===== src/rtl/tinyalu_if.sv =====
// Command/response bundle for tinyalu_param: start/op/operands toward the ALU,
// ready/done/result back to the host driver.
interface tinyalu_if #(
  parameter int WIDTH = 8
);
  logic               start;
  logic [2:0]         op;
  logic [WIDTH-1:0]   A;
  logic [WIDTH-1:0]   B;
  logic               ready;
  logic               done;
  logic [2*WIDTH-1:0] result;

  modport master (
    output start, op, A, B,
    input  ready, done, result
  );

  modport slave (
    input  start, op, A, B,
    output ready, done, result
  );
endinterface


===== src/rtl/tinyalu_param.sv =====
// Parametrised tiny ALU: single-cycle add/and/xor(/sub), multi-cycle unsigned multiply.
// Optional macro TINYALU_SUB_EN enables op 5 as a single-cycle subtract with borrow.
module tinyalu_param #(
  parameter int WIDTH   = 8,
  parameter int MUL_LAT = 3
) (
  input  logic     clk,
  input  logic     reset_n,
  tinyalu_if.slave bus
);

  typedef enum logic [0:0] {IDLE, MUL_BUSY} state_t;

  localparam logic [2:0]         OP_MUL    = 3'd4;
  localparam bit                 MUL_MULTI = (MUL_LAT > 1);
  localparam int                 CNT_W     = (MUL_LAT > 1) ? $clog2(MUL_LAT) : 1;
  localparam logic [CNT_W-1:0]   CNT_INIT  = CNT_W'(MUL_LAT - 1);
  localparam logic [CNT_W-1:0]   CNT_LAST  = CNT_W'(1);

  state_t             state, state_nxt;
  logic [CNT_W-1:0]   cnt, cnt_nxt;
  logic               done_q, done_nxt;
  logic [2*WIDTH-1:0] result_q, result_nxt;
  logic               ld_ops;
  logic [WIDTH-1:0]   a_p0, b_p0;

  // Every op result is zero-extended to 2*WIDTH; unknown opcodes yield zero.
  function automatic logic [2*WIDTH-1:0] alu_eval(input logic [2:0]       op,
                                                  input logic [WIDTH-1:0] a,
                                                  input logic [WIDTH-1:0] b);
    logic [WIDTH:0]     wide;
    logic [2*WIDTH-1:0] res;
    wide = '0;
    res  = '0;
    case (op)
      3'd1: begin
        wide = {1'b0, a} + {1'b0, b};
        res  = {{(WIDTH-1){1'b0}}, wide};
      end
      3'd2: res = {{WIDTH{1'b0}}, a & b};
      3'd3: res = {{WIDTH{1'b0}}, a ^ b};
      3'd4: res = {{WIDTH{1'b0}}, a} * {{WIDTH{1'b0}}, b};
`ifdef TINYALU_SUB_EN
      3'd5: begin
        wide = {1'b0, a} - {1'b0, b};
        res  = {{(WIDTH-1){1'b0}}, wide};
      end
`endif
      default: res = '0;
    endcase
    return res;
  endfunction

  always_comb begin
    state_nxt  = state;
    cnt_nxt    = cnt;
    done_nxt   = 1'b0;
    result_nxt = result_q;
    ld_ops     = 1'b0;
    case (state)
      IDLE: begin
        if (bus.start) begin
          if (MUL_MULTI && (bus.op == OP_MUL)) begin
            state_nxt = MUL_BUSY;
            cnt_nxt   = CNT_INIT;
            ld_ops    = 1'b1;
          end else begin
            done_nxt   = 1'b1;
            result_nxt = alu_eval(bus.op, bus.A, bus.B);
          end
        end
      end
      MUL_BUSY: begin
        // Finishing on the edge that leaves count 1 puts done in cycle t+MUL_LAT.
        if (cnt == CNT_LAST) begin
          state_nxt  = IDLE;
          cnt_nxt    = '0;
          done_nxt   = 1'b1;
          result_nxt = alu_eval(OP_MUL, a_p0, b_p0);
        end else begin
          cnt_nxt = cnt - CNT_LAST;
        end
      end
      default: state_nxt = IDLE;
    endcase
  end

  always_ff @(posedge clk) begin
    if (!reset_n) begin
      state    <= IDLE;
      cnt      <= '0;
      done_q   <= 1'b0;
      result_q <= '0;
    end else begin
      state    <= state_nxt;
      cnt      <= cnt_nxt;
      done_q   <= done_nxt;
      result_q <= result_nxt;
    end
  end

  // Stage p0: multiply operands captured at accept, held while busy.
  always_ff @(posedge clk) begin
    if (ld_ops) begin
      a_p0 <= bus.A;
      b_p0 <= bus.B;
    end
  end

  assign bus.ready  = (state == IDLE);
  assign bus.done   = done_q;
  assign bus.result = result_q;

endmodule

===== src/flat_wrapper.sv =====
// flat-port wrapper written by rule: the top's interface ports become plain ports
module tinyalu_param_flat 
#(
  parameter int WIDTH   = 8,
  parameter int MUL_LAT = 3
)
  (clk, reset_n, bus_start, bus_op, bus_A, bus_B, bus_ready, bus_done, bus_result);
  tinyalu_if #(.WIDTH(WIDTH)) bus_i ();
  input  logic clk;
  input  logic reset_n;
  input wire logic [$bits(bus_i.start)-1:0] bus_start;
  input wire logic [$bits(bus_i.op)-1:0] bus_op;
  input wire logic [$bits(bus_i.A)-1:0] bus_A;
  input wire logic [$bits(bus_i.B)-1:0] bus_B;
  output wire logic [$bits(bus_i.ready)-1:0] bus_ready;
  output wire logic [$bits(bus_i.done)-1:0] bus_done;
  output wire logic [$bits(bus_i.result)-1:0] bus_result;
  assign bus_i.start = bus_start;
  assign bus_i.op = bus_op;
  assign bus_i.A = bus_A;
  assign bus_i.B = bus_B;
  assign bus_ready = bus_i.ready;
  assign bus_done = bus_i.done;
  assign bus_result = bus_i.result;
  tinyalu_param #(.WIDTH(WIDTH), .MUL_LAT(MUL_LAT)) u_core (.clk(clk), .reset_n(reset_n), .bus(bus_i));
endmodule

===== config.mk =====
export PLATFORM = ihp-sg13g2
export DESIGN_NAME = tinyalu_param_flat
export DESIGN_NICKNAME = d
export VERILOG_FILES = /design/src/rtl/tinyalu_if.sv /design/src/rtl/tinyalu_param.sv /design/src/flat_wrapper.sv
export SDC_FILE = /design/constraint.sdc
export NUM_CORES = 1
export LEC_CHECK = 0
export BUFFER_PORTS_ARGS = -buffer_cell sg13g2_buf_1
export CORE_ASPECT_RATIO = 1.5
export CORE_MARGIN = 17
export CORE_UTILIZATION = 45
export DETAILED_ROUTE_END_ITERATION = 16
export SYNTH_ARGS = -nofsm -noshare
export SYNTH_HDL_FRONTEND = slang
export SYNTH_SLANG_ARGS = --single-unit

===== constraint.sdc =====
create_clock -name clk -period 2.1 [get_ports clk]
set_input_delay 0.21 -clock clk [delete_from_list [all_inputs] [get_ports clk]]
set_output_delay 0.21 -clock clk [all_outputs]
set_load 0.01 [all_outputs]

; ---- After elaboration in Yosys (flattened, before gate mapping)
; Index checks and enable logic that the tools add are counted.
[word_totals]
reg_bits = 36
latch_bits = 0
ram_bits = 0
mem_bits_ro = 0
in_bits = 22
out_inout_bits = 18
n_memories = 0
[classes]
n_addsub = 2
mul = 1
div = 0
order_cmp = 0
n_eq_ne = 9
n_shift = 0
mux = 18
bitwise = 3
n_reduce_logical = 2
[op_table]
columns = operator, count
row1 = 16-bit 2-to-1 mux, 3
row2 = 16-bit case mux with 2 select lines, 1
row3 = 9-bit case mux with 3 select lines, 1
row4 = 8-bit by 8-bit multiplier with 16-bit output, 1
row5 = 8-bit by 8-bit adder with 9-bit output, 1
row6 = 8-bit AND, 1
row7 = 8-bit XOR, 1
row8 = 1-bit 2-to-1 mux, 7
row9 = "3-bit by 2-bit == test with 1-bit output, second input constant", 2
row10 = 2-bit 2-to-1 mux, 3
row11 = "2-bit != test, second input constant", 3
row12 = 1-bit case mux with 2 select lines, 2
row13 = 2-bit case mux with 2 select lines, 1
row14 = "3-bit by 1-bit == test with 1-bit output, second input constant", 1
row15 = "3-bit == test, second input constant", 1
row16 = 3-bit AND reduction, 1
row17 = "2-bit by 1-bit == test with 1-bit output, second input constant", 1
row18 = "2-bit by 1-bit != test with 1-bit output, second input constant", 1
row19 = 2-bit AND reduction, 1
row20 = "2-bit by 1-bit subtractor with 2-bit output, second input constant", 1
row21 = 1-bit inverter, 1

; ---- Logic depth before layout (Yosys ltp)
; Gate-level depths: netlist (run 1).
[depth]
depth_word = 5
mapped_depth = 18

; ---- Worst setup path after synthesis (run 1)
; Ideal clock, no wire load.
[synth_path]
path_type = register to register
start = reg u_core.a_p0[1]
end = reg u_core.result_q[15] (netlist: u_core.bus.result[15])
setup_ps = 120
arrival_ps = 2226
required_ps = 1980
slack_ps = -246
stages_incl_launch_ff = 17
n_path_buf = 3
synth_period_minus_slack_ps = 2346
path_cell_list = dfrbpq_1 buf_16 nand2_2 xnor2_1 xnor2_1 xnor2_1 xnor2_1 mux2_2 a21o_2 nand4_1 buf_4 nand2_1 a221oi_1 buf_4 o21ai_1 o21ai_1 and4_1
[synth_via]
elab_chain_len = 3
[synth_lines]
columns = item, line_no
row1 = start: declaration, tinyalu_param.sv:25  ; logic [WIDTH-1:0] a_p0, b_p0;
row2 = start signal: assignment, tinyalu_param.sv:105  ; a_p0 <= bus.A;
row3 = 8-bit by 8-bit multiplier with 16-bit output, tinyalu_param.sv:42  ; 3'd4: res = {{WIDTH{1'b0}}, a} * {{WIDTH{1'b0}}, b};
row4 = 16-bit 2-to-1 mux, tinyalu_param.sv:75  ; if (cnt == CNT_LAST) begin
row5 = 16-bit case mux with 2 select lines, tinyalu_param.sv:60  ; case (state)
row6 = end signal: assignment, tinyalu_param.sv:98  ; result_q <= result_nxt;
row7 = end: declaration, tinyalu_param.sv:23  ; logic [2*WIDTH-1:0] result_q, result_nxt;
; Every way passes these cells. The select of a mux whose other input is x is not followed.
; A chain may end at the register's enable or synchronous reset.

; ---- Worst setup path in the final report (run 1)
[layout_path]
start = reg u_core.a_p0[2]
end = reg u_core.result_q[15] (netlist: u_core.bus.result[15])
; Same word-level chain as after synthesis.

==> summary.md, run 1 <==
| Metric | Value |
|---|---|
| Result of the run | `finished with violations` |
| Failing checks | `negative setup slack` |
| Worst R2R Start | `u_core.a_p0[2]` |
| Number of inserted filler cells in the final layout | `1053` |
| Netlist Area Pre-Place | `8360 um2` |
| Post-route cell area | `10800 um2` |
| Critical R2R Capture | `u_core.bus.result[15]` |
| Detailed-routing iteration count for the pre-antenna-repair pass | `5` |
| Number of antenna repair diodes | `0` |
| Number of setup violations in the final report | `9` |
| Share of the yosys chip area belonging to registers | `21.1%` |
| Final hold violations | `0` |
| Area grow syn2layout | `29.5%` |
| Cell count after synthesis | `673` |
| Number of buffers added on ports | `39` |
| Last element of the critical path | `u_core.bus.result[15]` |
| Sequential cell area in the final layout | `1790 um2` |
| Post-detailed-route count of antenna-violating nets | `0` |
| CP Max Fanout | `8` |
| Number of global-route vias before repair | `5031` |
| Number of rows in the core area | `43` |
| First-pass GRT wire length | `30300 um` |
| Number of flip-flops and latches in the synthesized netlist | `36` |
| Floorplan die height | `201 um` |
| Tapcells | `0` |
| Area used by multi-input combinational logic | `6040 um2` |
| Residual DRC count | `0` |
| Final wirelength | `19000 um` |
| Max-fanout violation count | `0` |
| Number of antenna violations at the first check in global routing | `0` |
| Worst EP required | `2.15 ns` |
| All-layer global routing usage | `8.92%` |
| Final HPWL DP | `15500 um` |
| CTS root buffer | `sg13g2_buf_8` |
| TritonCTS Buffers | `9` |
| Post-Syn Area per Cell | `12.4 um2` |
| Maximum level of the CTS H-tree | `3` |
| Max Cap Violations | `0` |
| Count of pins on the block boundary | `40` |
| DP Area | `10000 um2` |
| Logic depth of the worst register-to-register path | `16` |
| Most frequent standard cell in the layout excluding fill and tap cells | `sg13g2_buf_1` |
| Reg clk slew, reported paths | `0.03 ns` |
| Count of routing violations after the opening detailed-route iteration | `247` |
| Minimum setup slack among reg-to-reg paths | `-0.32 ns` |
| Fin crit period | `2.42 ns` |
| Pin count of the biggest net entering global routing | `9` |
| Routed length per placed instance | `19.5 um` |
| Starting Density | `46.4%` |
| Final core utilization | `60.1%` |
| Crit share post-route | `115%` |
| Upper clock frequency limit | `414 MHz` |
| Number of clock sinks | `36` |
| Category of the most critical setup path | `reg -> reg` |
| Critical path startpoint category | `register` |
| Clock Skews | `0.00510 ns` |
| Net total in the final layout | `988` |
| Number of distinct library cells after synthesis | `37` |
| Number of pins exceeding their max-slew limit in the final report | `0` |
| Actual slew at the worst max-slew pin | `0.432 ns` |
| Worst setup path startpoint | `u_core.a_p0[2]` |
| Leak Pwr | `502 nW` |
| Worst-Skew Late Latency | `0.17 ns` |
| Detailed-route vias per instance | `5.56` |
| Core box area | `18000 um2` |
| Commonest cells after routing, fill and taps aside | `260 x sg13g2_buf_1, 89 x sg13g2_nand2_1, 71 x sg13g2_o21ai_1, 71 x sg13g2_xnor2_1, 40 x sg13g2_nor2_1` |
| Worst Setup Slack, final | `-0.318 ns` |
| Die area | `29200 um2` |
| Fraction of final layout cells sized beyond drive strength 1 | `10.4%` |
| Cell area power density | `589 nW/um2` |
| Worst path arrival time | `2.47 ns` |
| Hold crit path type | `in -> reg` |
| Routability congestion estimate | `0.509` |
| Number of warnings printed during yosys synthesis | `1` |
| RSZ-0062 raised after global routing | `true` |
| Maximum clock insertion buffer count | `2` |
| Overflow after GRT | `0` |
| Rel. slew slack | `82.8%` |
| Critical Path Sink Type | `register` |
| Die Wd | `145 um` |
| CTS tree | `done` |
| Worst supply voltage drop on vdd | `20.2 mV` |
| Vias after detailed routing | `5400` |
per-stage QoR:
| step | instances | setup TNS [ns] | hold slack (ns) | total power [mW] | setup slack [ns] |
|---|---|---|---|---|---|
| final | 971 | -1.87 | 0.261 | 6.37 | -0.318 |
| after global routing | 971 | -3.83 | 0.247 | 6.91 | -0.549 |
| after CTS | 961 | -1.37 | 0.243 | 6.04 | -0.254 |
| after detailed placement | 919 | -2.40 | 0.278 | 5.18 | -0.422 |
| after global placement | 919 | -1.83 | 0.274 | 5.06 | -0.360 |
| after floorplan | 708 | -0.729 | 0.287 | 3.97 | -0.227 |
worst max-delay path, stage by stage, from the launching register on:
cell and delay [ns]:
sg13g2_dfrbpq_2 0.20, sg13g2_buf_8 0.09, sg13g2_nand2_2 0.06, sg13g2_xnor2_1 0.11
sg13g2_xnor2_1 0.10, sg13g2_buf_1 0.09, sg13g2_xnor2_1 0.13, sg13g2_xnor2_1 0.24
sg13g2_mux2_2 0.25, sg13g2_and3_1 0.11, sg13g2_nor3_1 0.12, sg13g2_a221oi_1 0.08
sg13g2_a221oi_1 0.25, sg13g2_o21ai_1 0.11, sg13g2_buf_2 0.10, sg13g2_o21ai_1 0.09
sg13g2_and4_1 0.16
worst min-delay path by stage:
stage | from | to | slack (ns) | cells past startpoint
global route | bus_B[2] | u_core.b_p0[2] | 0.25 | 3
CTS | bus_B[2] | u_core.b_p0[2] | 0.24 | 3
global placement | u_core.bus.result[11] | u_core.bus.result[11] | 0.27 | 2
detailed placement | u_core.bus.result[11] | u_core.bus.result[11] | 0.28 | 2
floorplan | u_core.bus.result[10] | u_core.bus.result[10] | 0.29 | 2
finish | bus_B[2] | u_core.b_p0[2] | 0.26 | 3
power by group:
part	total, mW	switching, mW	internal (mW)
combinational	4.68	2.35	2.33
clock	0.549	0.212	0.336
sequential	1.14	0.0841	1.05
state kept, by name (all words and copies together) (netlist names):
register and flops:
u_core.bus.result 16, u_core.a_p0 8, u_core.b_p0 8, u_core.bus.done 1, u_core.cnt 2, u_core.state 1
cells by family after synthesis:
group | synth area share, %
AOI/OAI and AO/OA | 19.2
buffers and inverters | 7.97
muxes | 4.41
DFF | 21.1
other | 0.0868
xor gates and xnor gates | 16.5
and+or+nand+nor | 30.7
area by class of cell:
class                   count  area share (%)
clock buffers              12            2.16
clock inverters             4           0.201
inverters                  17           0.905
multi-input cells         571            55.8
flip-flops and latches     36            16.5
tie cells                  36            2.41
repair buffers            295            22.0
cell usage after synthesis (all sizes together):
cell | number | area share, %
nand2 | 106 | 9.4
o21ai | 71 | 7.7
xnor2 | 71 | 12
buf | 48 | 6.9
nor2 | 44 | 3.8
a21oi | 39 | 4.4
dfrbpq | 36 | 21
and2 | 28 | 3.0
xor2 | 24 | 4.2
nand3 | 23 | 2.5
nor3 | 23 | 2.5
mux2 | 20 | 4.4
nand2b | 18 | 2.0
inv | 17 | 1.1
a21o | 16 | 2.5
a22oi | 16 | 2.1
a221oi | 15 | 2.6
nor2b | 14 | 1.5
or2 | 14 | 1.5
nand4 | 8 | 1.0
and3 | 6 | 0.91
nand3b | 4 | 0.61
and4 | 3 | 0.52
or3 | 3 | 0.46
or4 | 3 | 0.52
nor4 | 2 | 0.39
tiehi | 1 | 0.087
what timing repair did:
| item | in CTS | in global routing |
|---|---|---|
| pin swaps | 52 | 44 |
| hold buffers | 0 | 0 |
| setup buffers | 28 | 16 |
| setup endpoints to repair | 9 | 10 |
| resized for setup | 37 | 25 |
metal layers:
layer | routed length, um | up-vias | GRT usage, % | part of all wire (%)
Metal1 | - | 2873 | - | -
Metal2 | 11000 | 2343 | 26.8 | 58
Metal3 | 6540 | 184 | 10.8 | 35
Metal4 | 1370 | 0 | 0.501 | 7.2
Metal5 | 0 | - | 0 | 0
Power figures use the tool's default switching activity.
==> inputs of run 2 (changes only) <==
--- a/config.mk
+++ b/config.mk
@@ -10,6 +10,7 @@
 export CORE_MARGIN = 17
 export CORE_UTILIZATION = 45
 export DETAILED_ROUTE_END_ITERATION = 16
+export PLACE_DENSITY = 0.74
 export SYNTH_ARGS = -nofsm -noshare
 export SYNTH_HDL_FRONTEND = slang
 export SYNTH_SLANG_ARGS = --single-unit
==> summary.md, run 2 (synthesis results as in run 1) <==
| Metric | Value |
|---|---|
| Number of setup violations in the final report | `10 (+1)` |
| Number of antenna repair diodes | `0 (unchanged)` |
| Worst EP required | `2.14 ns (about the same)` |
| Number of pins exceeding their max-slew limit in the final report | `0 (unchanged)` |
| Maximum clock insertion buffer count | `2 (unchanged)` |
| CTS root buffer | `sg13g2_buf_8` |
| Part of the total power dissipated in combinational logic | `73.2% (-0.3 points)` |
| Count of hold-fix buffers inserted at cts | `0 (unchanged)` |
| Final HPWL DP | `16300 um (+4.8%)` |
| Largest register FFs | `16 (unchanged)` |
| Failing checks | `negative setup slack` |
| Upper clock frequency limit | `399 MHz (-3.5%)` |
| Critical Path Sink Type | `register` |
| Worst path arrival time | `2.55 ns (+0.08 ns)` |
| Cell area power density | `582 nW/um2 (-1.1%)` |
| Die Wd | `145 um (unchanged)` |
| Fin crit period | `2.51 ns (+0.0877 ns)` |
| Hold crit path type | `in -> reg` |
| Floorplan die height | `201 um (unchanged)` |
| Number of inserted filler cells in the final layout | `1020 (-3.1%)` |
| Routability congestion estimate | `0.543 (+6.7%)` |
| Post-detailed-route count of antenna-violating nets | `0 (unchanged)` |
| Leak Pwr | `511 nW (+1.8%)` |
| Worst-case setup slack after placement | `-0.412 ns (+0.00959 ns)` |
| Critical path startpoint category | `register` |
| Rel. slew slack | `83.4% (+0.61 points)` |
| DRT Metal2 WL | `11200 um (+1.2%)` |
| Tapcells | `0 (unchanged)` |
| Sequential cell area in the final layout | `1780 um2 (-0.41%)` |
| Count of routing violations after the opening detailed-route iteration | `413 (+67%)` |
| Starting Density | `46.4% (unchanged)` |
| Internal Pwr Total | `3.59 mW (-3.4%)` |
| Core box area | `18000 um2 (unchanged)` |
| Overflow after GRT | `0 (unchanged)` |
| Category of the most critical setup path | `reg -> reg` |
| First-pass GRT wire length | `31600 um (+4.2%)` |
| Net switching power | `2.66 mW (+0.49%)` |
| Actual slew at the worst max-slew pin | `0.416 ns (-0.0154 ns)` |
| Count of pins on the block boundary | `40 (unchanged)` |
| Residual DRC count | `0 (unchanged)` |
| Crit share post-route | `119% (+4.2 points)` |
| Max Cap Violations | `0 (unchanged)` |
| Vias after detailed routing | `5717 (+5.9%)` |
| Reg clk slew, reported paths | `0.03 ns (about the same)` |
| Switching fraction of total power | `42.6% (+0.97 points)` |
| Most used cell along the critical path | `sg13g2_buf_1` |
| Routed length on Metal3 | `6350 um (-3.0%)` |
| Number of antenna violations at the first check in global routing | `0 (unchanged)` |
| Die area | `29200 um2 (unchanged)` |
| Sequential Power Share | `18.1% (+0.2 points)` |
| CTS tree | `done` |
| Detailed-route vias per instance | `5.86 (+5.4%)` |
| CP Max Fanout | `7 (-1)` |
| Number of clock sinks | `36 (unchanged)` |
| Clock Skews | `0.00607 ns (+0.000962 ns)` |
| Net total in the final layout | `992 (+0.40%)` |
| Max-fanout violation count | `0 (unchanged)` |
| All-layer global routing usage | `9.34% (+0.42 points)` |
| Detailed-routing iteration count for the pre-antenna-repair pass | `5 (unchanged)` |
| Part of the power in the clock network | `8.8% (+0.2 points)` |
| Final hold violations | `0 (unchanged)` |
| Fraction of final layout cells sized beyond drive strength 1 | `9.54% (-0.86 points)` |
| Standard cell with the maximum stage delay on the critical path | `sg13g2_dfrbpq_2` |
| Number of global-route vias before repair | `5079 (+0.95%)` |
| Worst Setup Slack, final | `-0.406 ns (-0.0877 ns)` |
| Area grow syn2layout | `28.6%` |
| Most frequent standard cell in the layout excluding fill and tap cells | `sg13g2_buf_1` |
| TritonCTS Buffers | `9 (unchanged)` |
| Worst-Skew Late Latency | `0.18 ns (about the same)` |
| Pin count of the biggest net entering global routing | `9 (unchanged)` |
| Number of rows in the core area | `43 (unchanged)` |
| RSZ-0062 raised after global routing | `true` |
| Commonest cells after routing, fill and taps aside | `256 x sg13g2_buf_1, 94 x sg13g2_nand2_1, 71 x sg13g2_o21ai_1, 71 x sg13g2_xnor2_1, 43 x sg13g2_nor2_1` |
| Area used by multi-input combinational logic | `6000 um2 (-0.66%)` |
| Final wirelength | `20100 um (+6.1%)` |
| Worst supply voltage drop on vdd | `8.23 mV (-59%)` |
| Total length of routed Metal4 wires | `2570 um (+88%)` |
| Power after layout | `6.26 mW (-1.8%)` |
| Result of the run | `finished with violations` |
| Routed length per placed instance | `20.6 um (+5.6%)` |
| Maximum level of the CTS H-tree | `3 (unchanged)` |
| Slowest Stage Delay on Critical Path | `0.23 ns (-0.02 ns)` |
| Number of buffers added on ports | `39 (unchanged)` |
==> run 2: cell types whose count changed in the layout (fill, tap and decap cells not counted), moves of 4 or more <==
cell and delta:
sg13g2_nand2_2 -5, sg13g2_buf_8 -5, sg13g2_buf_1 -4, sg13g2_dfrbpq_1 +4
sg13g2_buf_2 +12, sg13g2_dfrbpq_2 -4, sg13g2_nand2_1 +5
==> run 2: path summary, 6_finish.rpt <==
kind,cells past startpoint,end,startpoint,slack [ns]
min reg2reg,2,u_core.bus.result[11],u_core.bus.result[11],0.28
min,3,u_core.b_p0[2],bus_B[2],0.27
max reg2reg,26,u_core.bus.result[5],u_core.a_p0[1],-0.41
max,26,u_core.bus.result[5],u_core.a_p0[1],-0.41
==> run 2: through the flow <==
stage / hold slack (ns) / std cells / instance area [um2] / setup TNS, ns / utilization, %
floorplan: 0.287 / 708 / 8620 / -0.729 / -
finish: 0.267 / 975 / 10800 / -2.34 / 59.6
CTS: 0.240 / 968 / 10600 / -2.04 / 59.0
detailed placement: 0.278 / 916 / 9990 / -2.25 / 55.5
global route: 0.244 / 975 / 10800 / -4.44 / 59.6
global placement: 0.275 / 916 / 9990 / -1.58 / 55.5
==> run 2: what timing repair did <==
item / CTS / global route
endpoints found under the setup margin: 9 / 11
pin swaps: 40 / 35
resized for setup: 22 / 18
setup buffers: 39 / 18
gates cloned: 0 / 0
==> run 2: power groups by stage <==
stage	registers, mW	logic, mW	clock network (mW)
2_1_floorplan	1.08	2.89	0
3_3_place_gp	1.12	3.87	0
3_5_place_dp	1.13	4.04	0
4_1_cts	1.13	4.47	0.559
6_report	1.13	4.58	0.549
5_1_grt	1.14	5.05	0.593
==> run 2: layer usage <==
| metal | global-route usage [%] | part of all wire, % | vias up |
|---|---|---|---|
| Metal1 | - | - | 2891 |
| Metal2 | 28.6 | 56 | 2493 |
| Metal3 | 9.92 | 32 | 323 |
| Metal4 | 1.78 | 13 | 10 |
| Metal5 | 0 | 0.045 | - |
==> run 2: worst max-delay path, delay by kind of cell, from the launching register on <==
kind | cells | cell delay [ns]
xor gates and xnor gates | 3 | 0.32
buffers and inverters | 17 | 1.20
and+or+nand+nor | 3 | 0.27
DFF | 1 | 0.23
AOI/OAI and AO/OA | 3 | 0.35
==> run 2: area by class of cell <==
type / count / area share, %
clock buffers: 12 / 2.18
clock inverters: 4 / 0.203
inverters: 17 / 0.861
multi-input cells: 571 / 55.8
flip-flops and latches: 36 / 16.5
tie cells: 36 / 2.43
repair buffers: 299 / 22.0
==> inputs of run 3 (changes only) <==
--- a/config.mk
+++ b/config.mk
@@ -6,7 +6,7 @@
 export NUM_CORES = 1
 export LEC_CHECK = 0
 export BUFFER_PORTS_ARGS = -buffer_cell sg13g2_buf_1
-export CORE_ASPECT_RATIO = 1.5
+export CORE_ASPECT_RATIO = 0.8
 export CORE_MARGIN = 17
 export CORE_UTILIZATION = 45
 export DETAILED_ROUTE_END_ITERATION = 16
==> summary.md, run 3 (synthesis results as in run 1) <==
| Metric | Value |
|---|---|
| Final hold violations | `0 (unchanged)` |
| Tapcells | `0 (unchanged)` |
| Number of inserted filler cells in the final layout | `963 (-5.6%)` |
| Count of pins on the block boundary | `40 (unchanged)` |
| Worst-case setup slack after placement | `-0.428 ns (-0.0158 ns)` |
| Number of clock sinks | `36 (unchanged)` |
| Count of routing violations after the opening detailed-route iteration | `400 (-3.1%)` |
| Cell area power density | `587 nW/um2 (+0.91%)` |
| Hold crit path type | `in -> reg` |
| Number of setup violations in the final report | `9 (-1)` |
| Failing checks | `negative setup slack` |
| Critical Path Sink Type | `register` |
| Minimum setup slack among reg-to-reg paths | `-0.41 ns (about the same)` |
| First-pass GRT wire length | `31900 um (+1.2%)` |
| TritonCTS Buffers | `9 (unchanged)` |
| Worst setup path startpoint | `u_core.a_p0[1]` |
| Actual slew at the worst max-slew pin | `0.368 ns (-0.0486 ns)` |
| Vias after detailed routing | `5698 (-0.33%)` |
| Number of buffers added on ports | `39 (unchanged)` |
| Worst R2R Start | `u_core.a_p0[1]` |
| RSZ-0062 raised after global routing | `true` |
| Worst supply voltage drop on vdd | `24.1 mV (+190%)` |
| Slowest Stage Delay on Critical Path | `0.23 ns (about the same)` |
| Post-route cell area | `10800 um2 (+0.79%)` |
| Core box area | `17800 um2 (-1.4%)` |
| Post-detailed-route count of antenna-violating nets | `0 (unchanged)` |
| Area grow syn2layout | `29.6%` |
| Routed length per placed instance | `20.4 um (-1.1%)` |
| Critical R2R Capture | `u_core.bus.result[15]` |
| Maximum clock insertion buffer count | `2 (unchanged)` |
| Max Cap Violations | `0 (unchanged)` |
| Pin count of the biggest net entering global routing | `9 (unchanged)` |
| Leak Pwr | `498 nW (-2.7%)` |
| Max-fanout violation count | `0 (unchanged)` |
| Category of the most critical setup path | `reg -> reg` |
| Detailed-route vias per instance | `5.84 (-0.43%)` |
| Clock Skews | `0.00540 ns (-0.000669 ns)` |
| Number of antenna violations at the first check in global routing | `0 (unchanged)` |
| CTS root buffer | `sg13g2_buf_8` |
| Number of antenna repair diodes | `0 (unchanged)` |
| Final worst hold slack | `0.256 ns (-0.0118 ns)` |
| Number of rows in the core area | `31 (-28%)` |
| Commonest cells after routing, fill and taps aside | `255 x sg13g2_buf_1, 92 x sg13g2_nand2_1, 71 x sg13g2_o21ai_1, 71 x sg13g2_xnor2_1, 41 x sg13g2_nor2_1` |
| Die Wd | `186 um (+28%)` |
| Detailed-routing iteration count for the pre-antenna-repair pass | `4 (-1)` |
| Number of pins exceeding their max-slew limit in the final report | `0 (unchanged)` |
| Final wirelength | `19900 um (-0.97%)` |
| Rel. slew slack | `85.3% (+1.9 points)` |
| Worst EP required | `2.15 ns (about the same)` |
| Largest register FFs | `16 (unchanged)` |
| Cell-by-cell trace of the critical path | `buf_1 -> buf_8 -> nand2_1 -> xor2_1 -> xnor2_1 -> a22oi_1 -> a21o_1 -> a21o_2 -> buf_1 -> and3_1 -> nor4_2 -> nand3_1 -> a221oi_1 -> o21ai_1 -> buf_2 -> o21ai_1 -> and4_1` |
| Fin crit period | `2.51 ns (+0.00518 ns)` |
| Last element of the critical path | `u_core.bus.result[15]` |
| Starting Density | `47.0% (+0.65 points)` |
| Result of the run | `finished with violations` |
| Routability congestion estimate | `0.533 (-1.8%)` |
| Worst path arrival time | `2.56 ns (about the same)` |
| Die area | `29100 um2 (-0.46%)` |
| Worst Setup Slack, final | `-0.411 ns (-0.00518 ns)` |
| Upper clock frequency limit | `398 MHz (-0.21%)` |
| Fraction of final layout cells sized beyond drive strength 1 | `10.6% (+1.0 points)` |
| Maximum level of the CTS H-tree | `3 (unchanged)` |
| Net total in the final layout | `996 (+0.40%)` |
| Logic depth of the worst register-to-register path | `17 (-35%)` |
| CP Max Fanout | `7 (unchanged)` |
| Worst-Skew Late Latency | `0.17 ns (about the same)` |
| Overflow after GRT | `0 (unchanged)` |
| Count of hold-fix buffers inserted at cts | `0 (unchanged)` |
| Reg clk slew, reported paths | `0.03 ns (about the same)` |
| Standard cell with the maximum stage delay on the critical path | `sg13g2_a221oi_1` |
| Most frequent standard cell in the layout excluding fill and tap cells | `sg13g2_buf_1` |
| Critical path startpoint category | `register` |
| Floorplan die height | `156 um (-22%)` |
| DP Area | `9970 um2 (-0.20%)` |
| Number of global-route vias before repair | `5340 (+5.1%)` |
| Crit share post-route | `120% (+0.25 points)` |
| Power after layout | `6.36 mW (+1.7%)` |
| All-layer global routing usage | `9.14% (-0.20 points)` |
| Final HPWL DP | `15700 um (-3.5%)` |
| Residual DRC count | `0 (unchanged)` |
| CTS tree | `done` |
==> run 3: cell type report <==
type | count | area [um2] | area share (%)
repair buffers | 303 | 2430 | 22.4
clock inverters | 4 | 21.8 | 0.201
multi-input cells | 571 | 6030 | 55.7
inverters | 17 | 98.0 | 0.904
tie cells | 36 | 261 | 2.41
clock buffers | 9 | 212 | 1.96
flip-flops and latches | 36 | 1780 | 16.4
==> run 3: layer usage <==
metal / GRT usage, % / part of all wire (%) / routed length (um) / up-vias
Metal5: 0 / 0 / 0 / -
Metal4: 0.123 / 7.3 / 1450 / 0
Metal3: 13.5 / 41 / 8230 / 268
Metal2: 24.1 / 51 / 10200 / 2530
Metal1: - / - / - / 2900
==> run 3: worst min path at each step <==
stage	from	endpoint	slack (ns)	cells after the start
after floorplan	u_core.bus.result[10]	u_core.bus.result[10]	0.29	2
after global placement	u_core.bus.result[11]	u_core.bus.result[11]	0.27	2
after global routing	bus_B[7]	u_core.b_p0[7]	0.26	3
after CTS	bus_B[7]	u_core.b_p0[7]	0.25	3
after detailed placement	u_core.bus.result[11]	u_core.bus.result[11]	0.28	2
final	bus_B[7]	u_core.b_p0[7]	0.26	3
==> run 3: per-stage QoR <==
stage / TNS [ns] / utilization, % / cells
floorplan: -0.729 / - / 708
global placement: -1.58 / 56.1 / 917
detailed placement: -2.30 / 56.1 / 917
CTS: -1.85 / 59.9 / 969
global route: -4.41 / 61.0 / 976
finish: -2.45 / 61.0 / 976
==> run 3: power breakdown <==
| part | total [mW] | switching [mW] | internal, mW |
|---|---|---|---|
| Combinational | 4.70 | 2.44 | 2.26 |
| Sequential | 1.13 | 0.0818 | 1.05 |
| Clock | 0.534 | 0.213 | 0.320 |
| Total | 6.36 | 2.74 | 3.63 |
==> run 3: critical path: cells and delay by family (launching register included) <==
family	cells	cell delay, ns
flops	1	0.22
simple gates	5	0.63
xor+xnor	2	0.31
buf+inv	4	0.37
compound gates	6	0.85
==> run 3: repair_timing <==
action,4_1_cts,5_1_grt
pin swaps,49,48
cloned,0,0
setup buffers,49,21
resized for setup,30,29
endpoints found under the setup margin,9,10
hold endpoints to repair,0,0
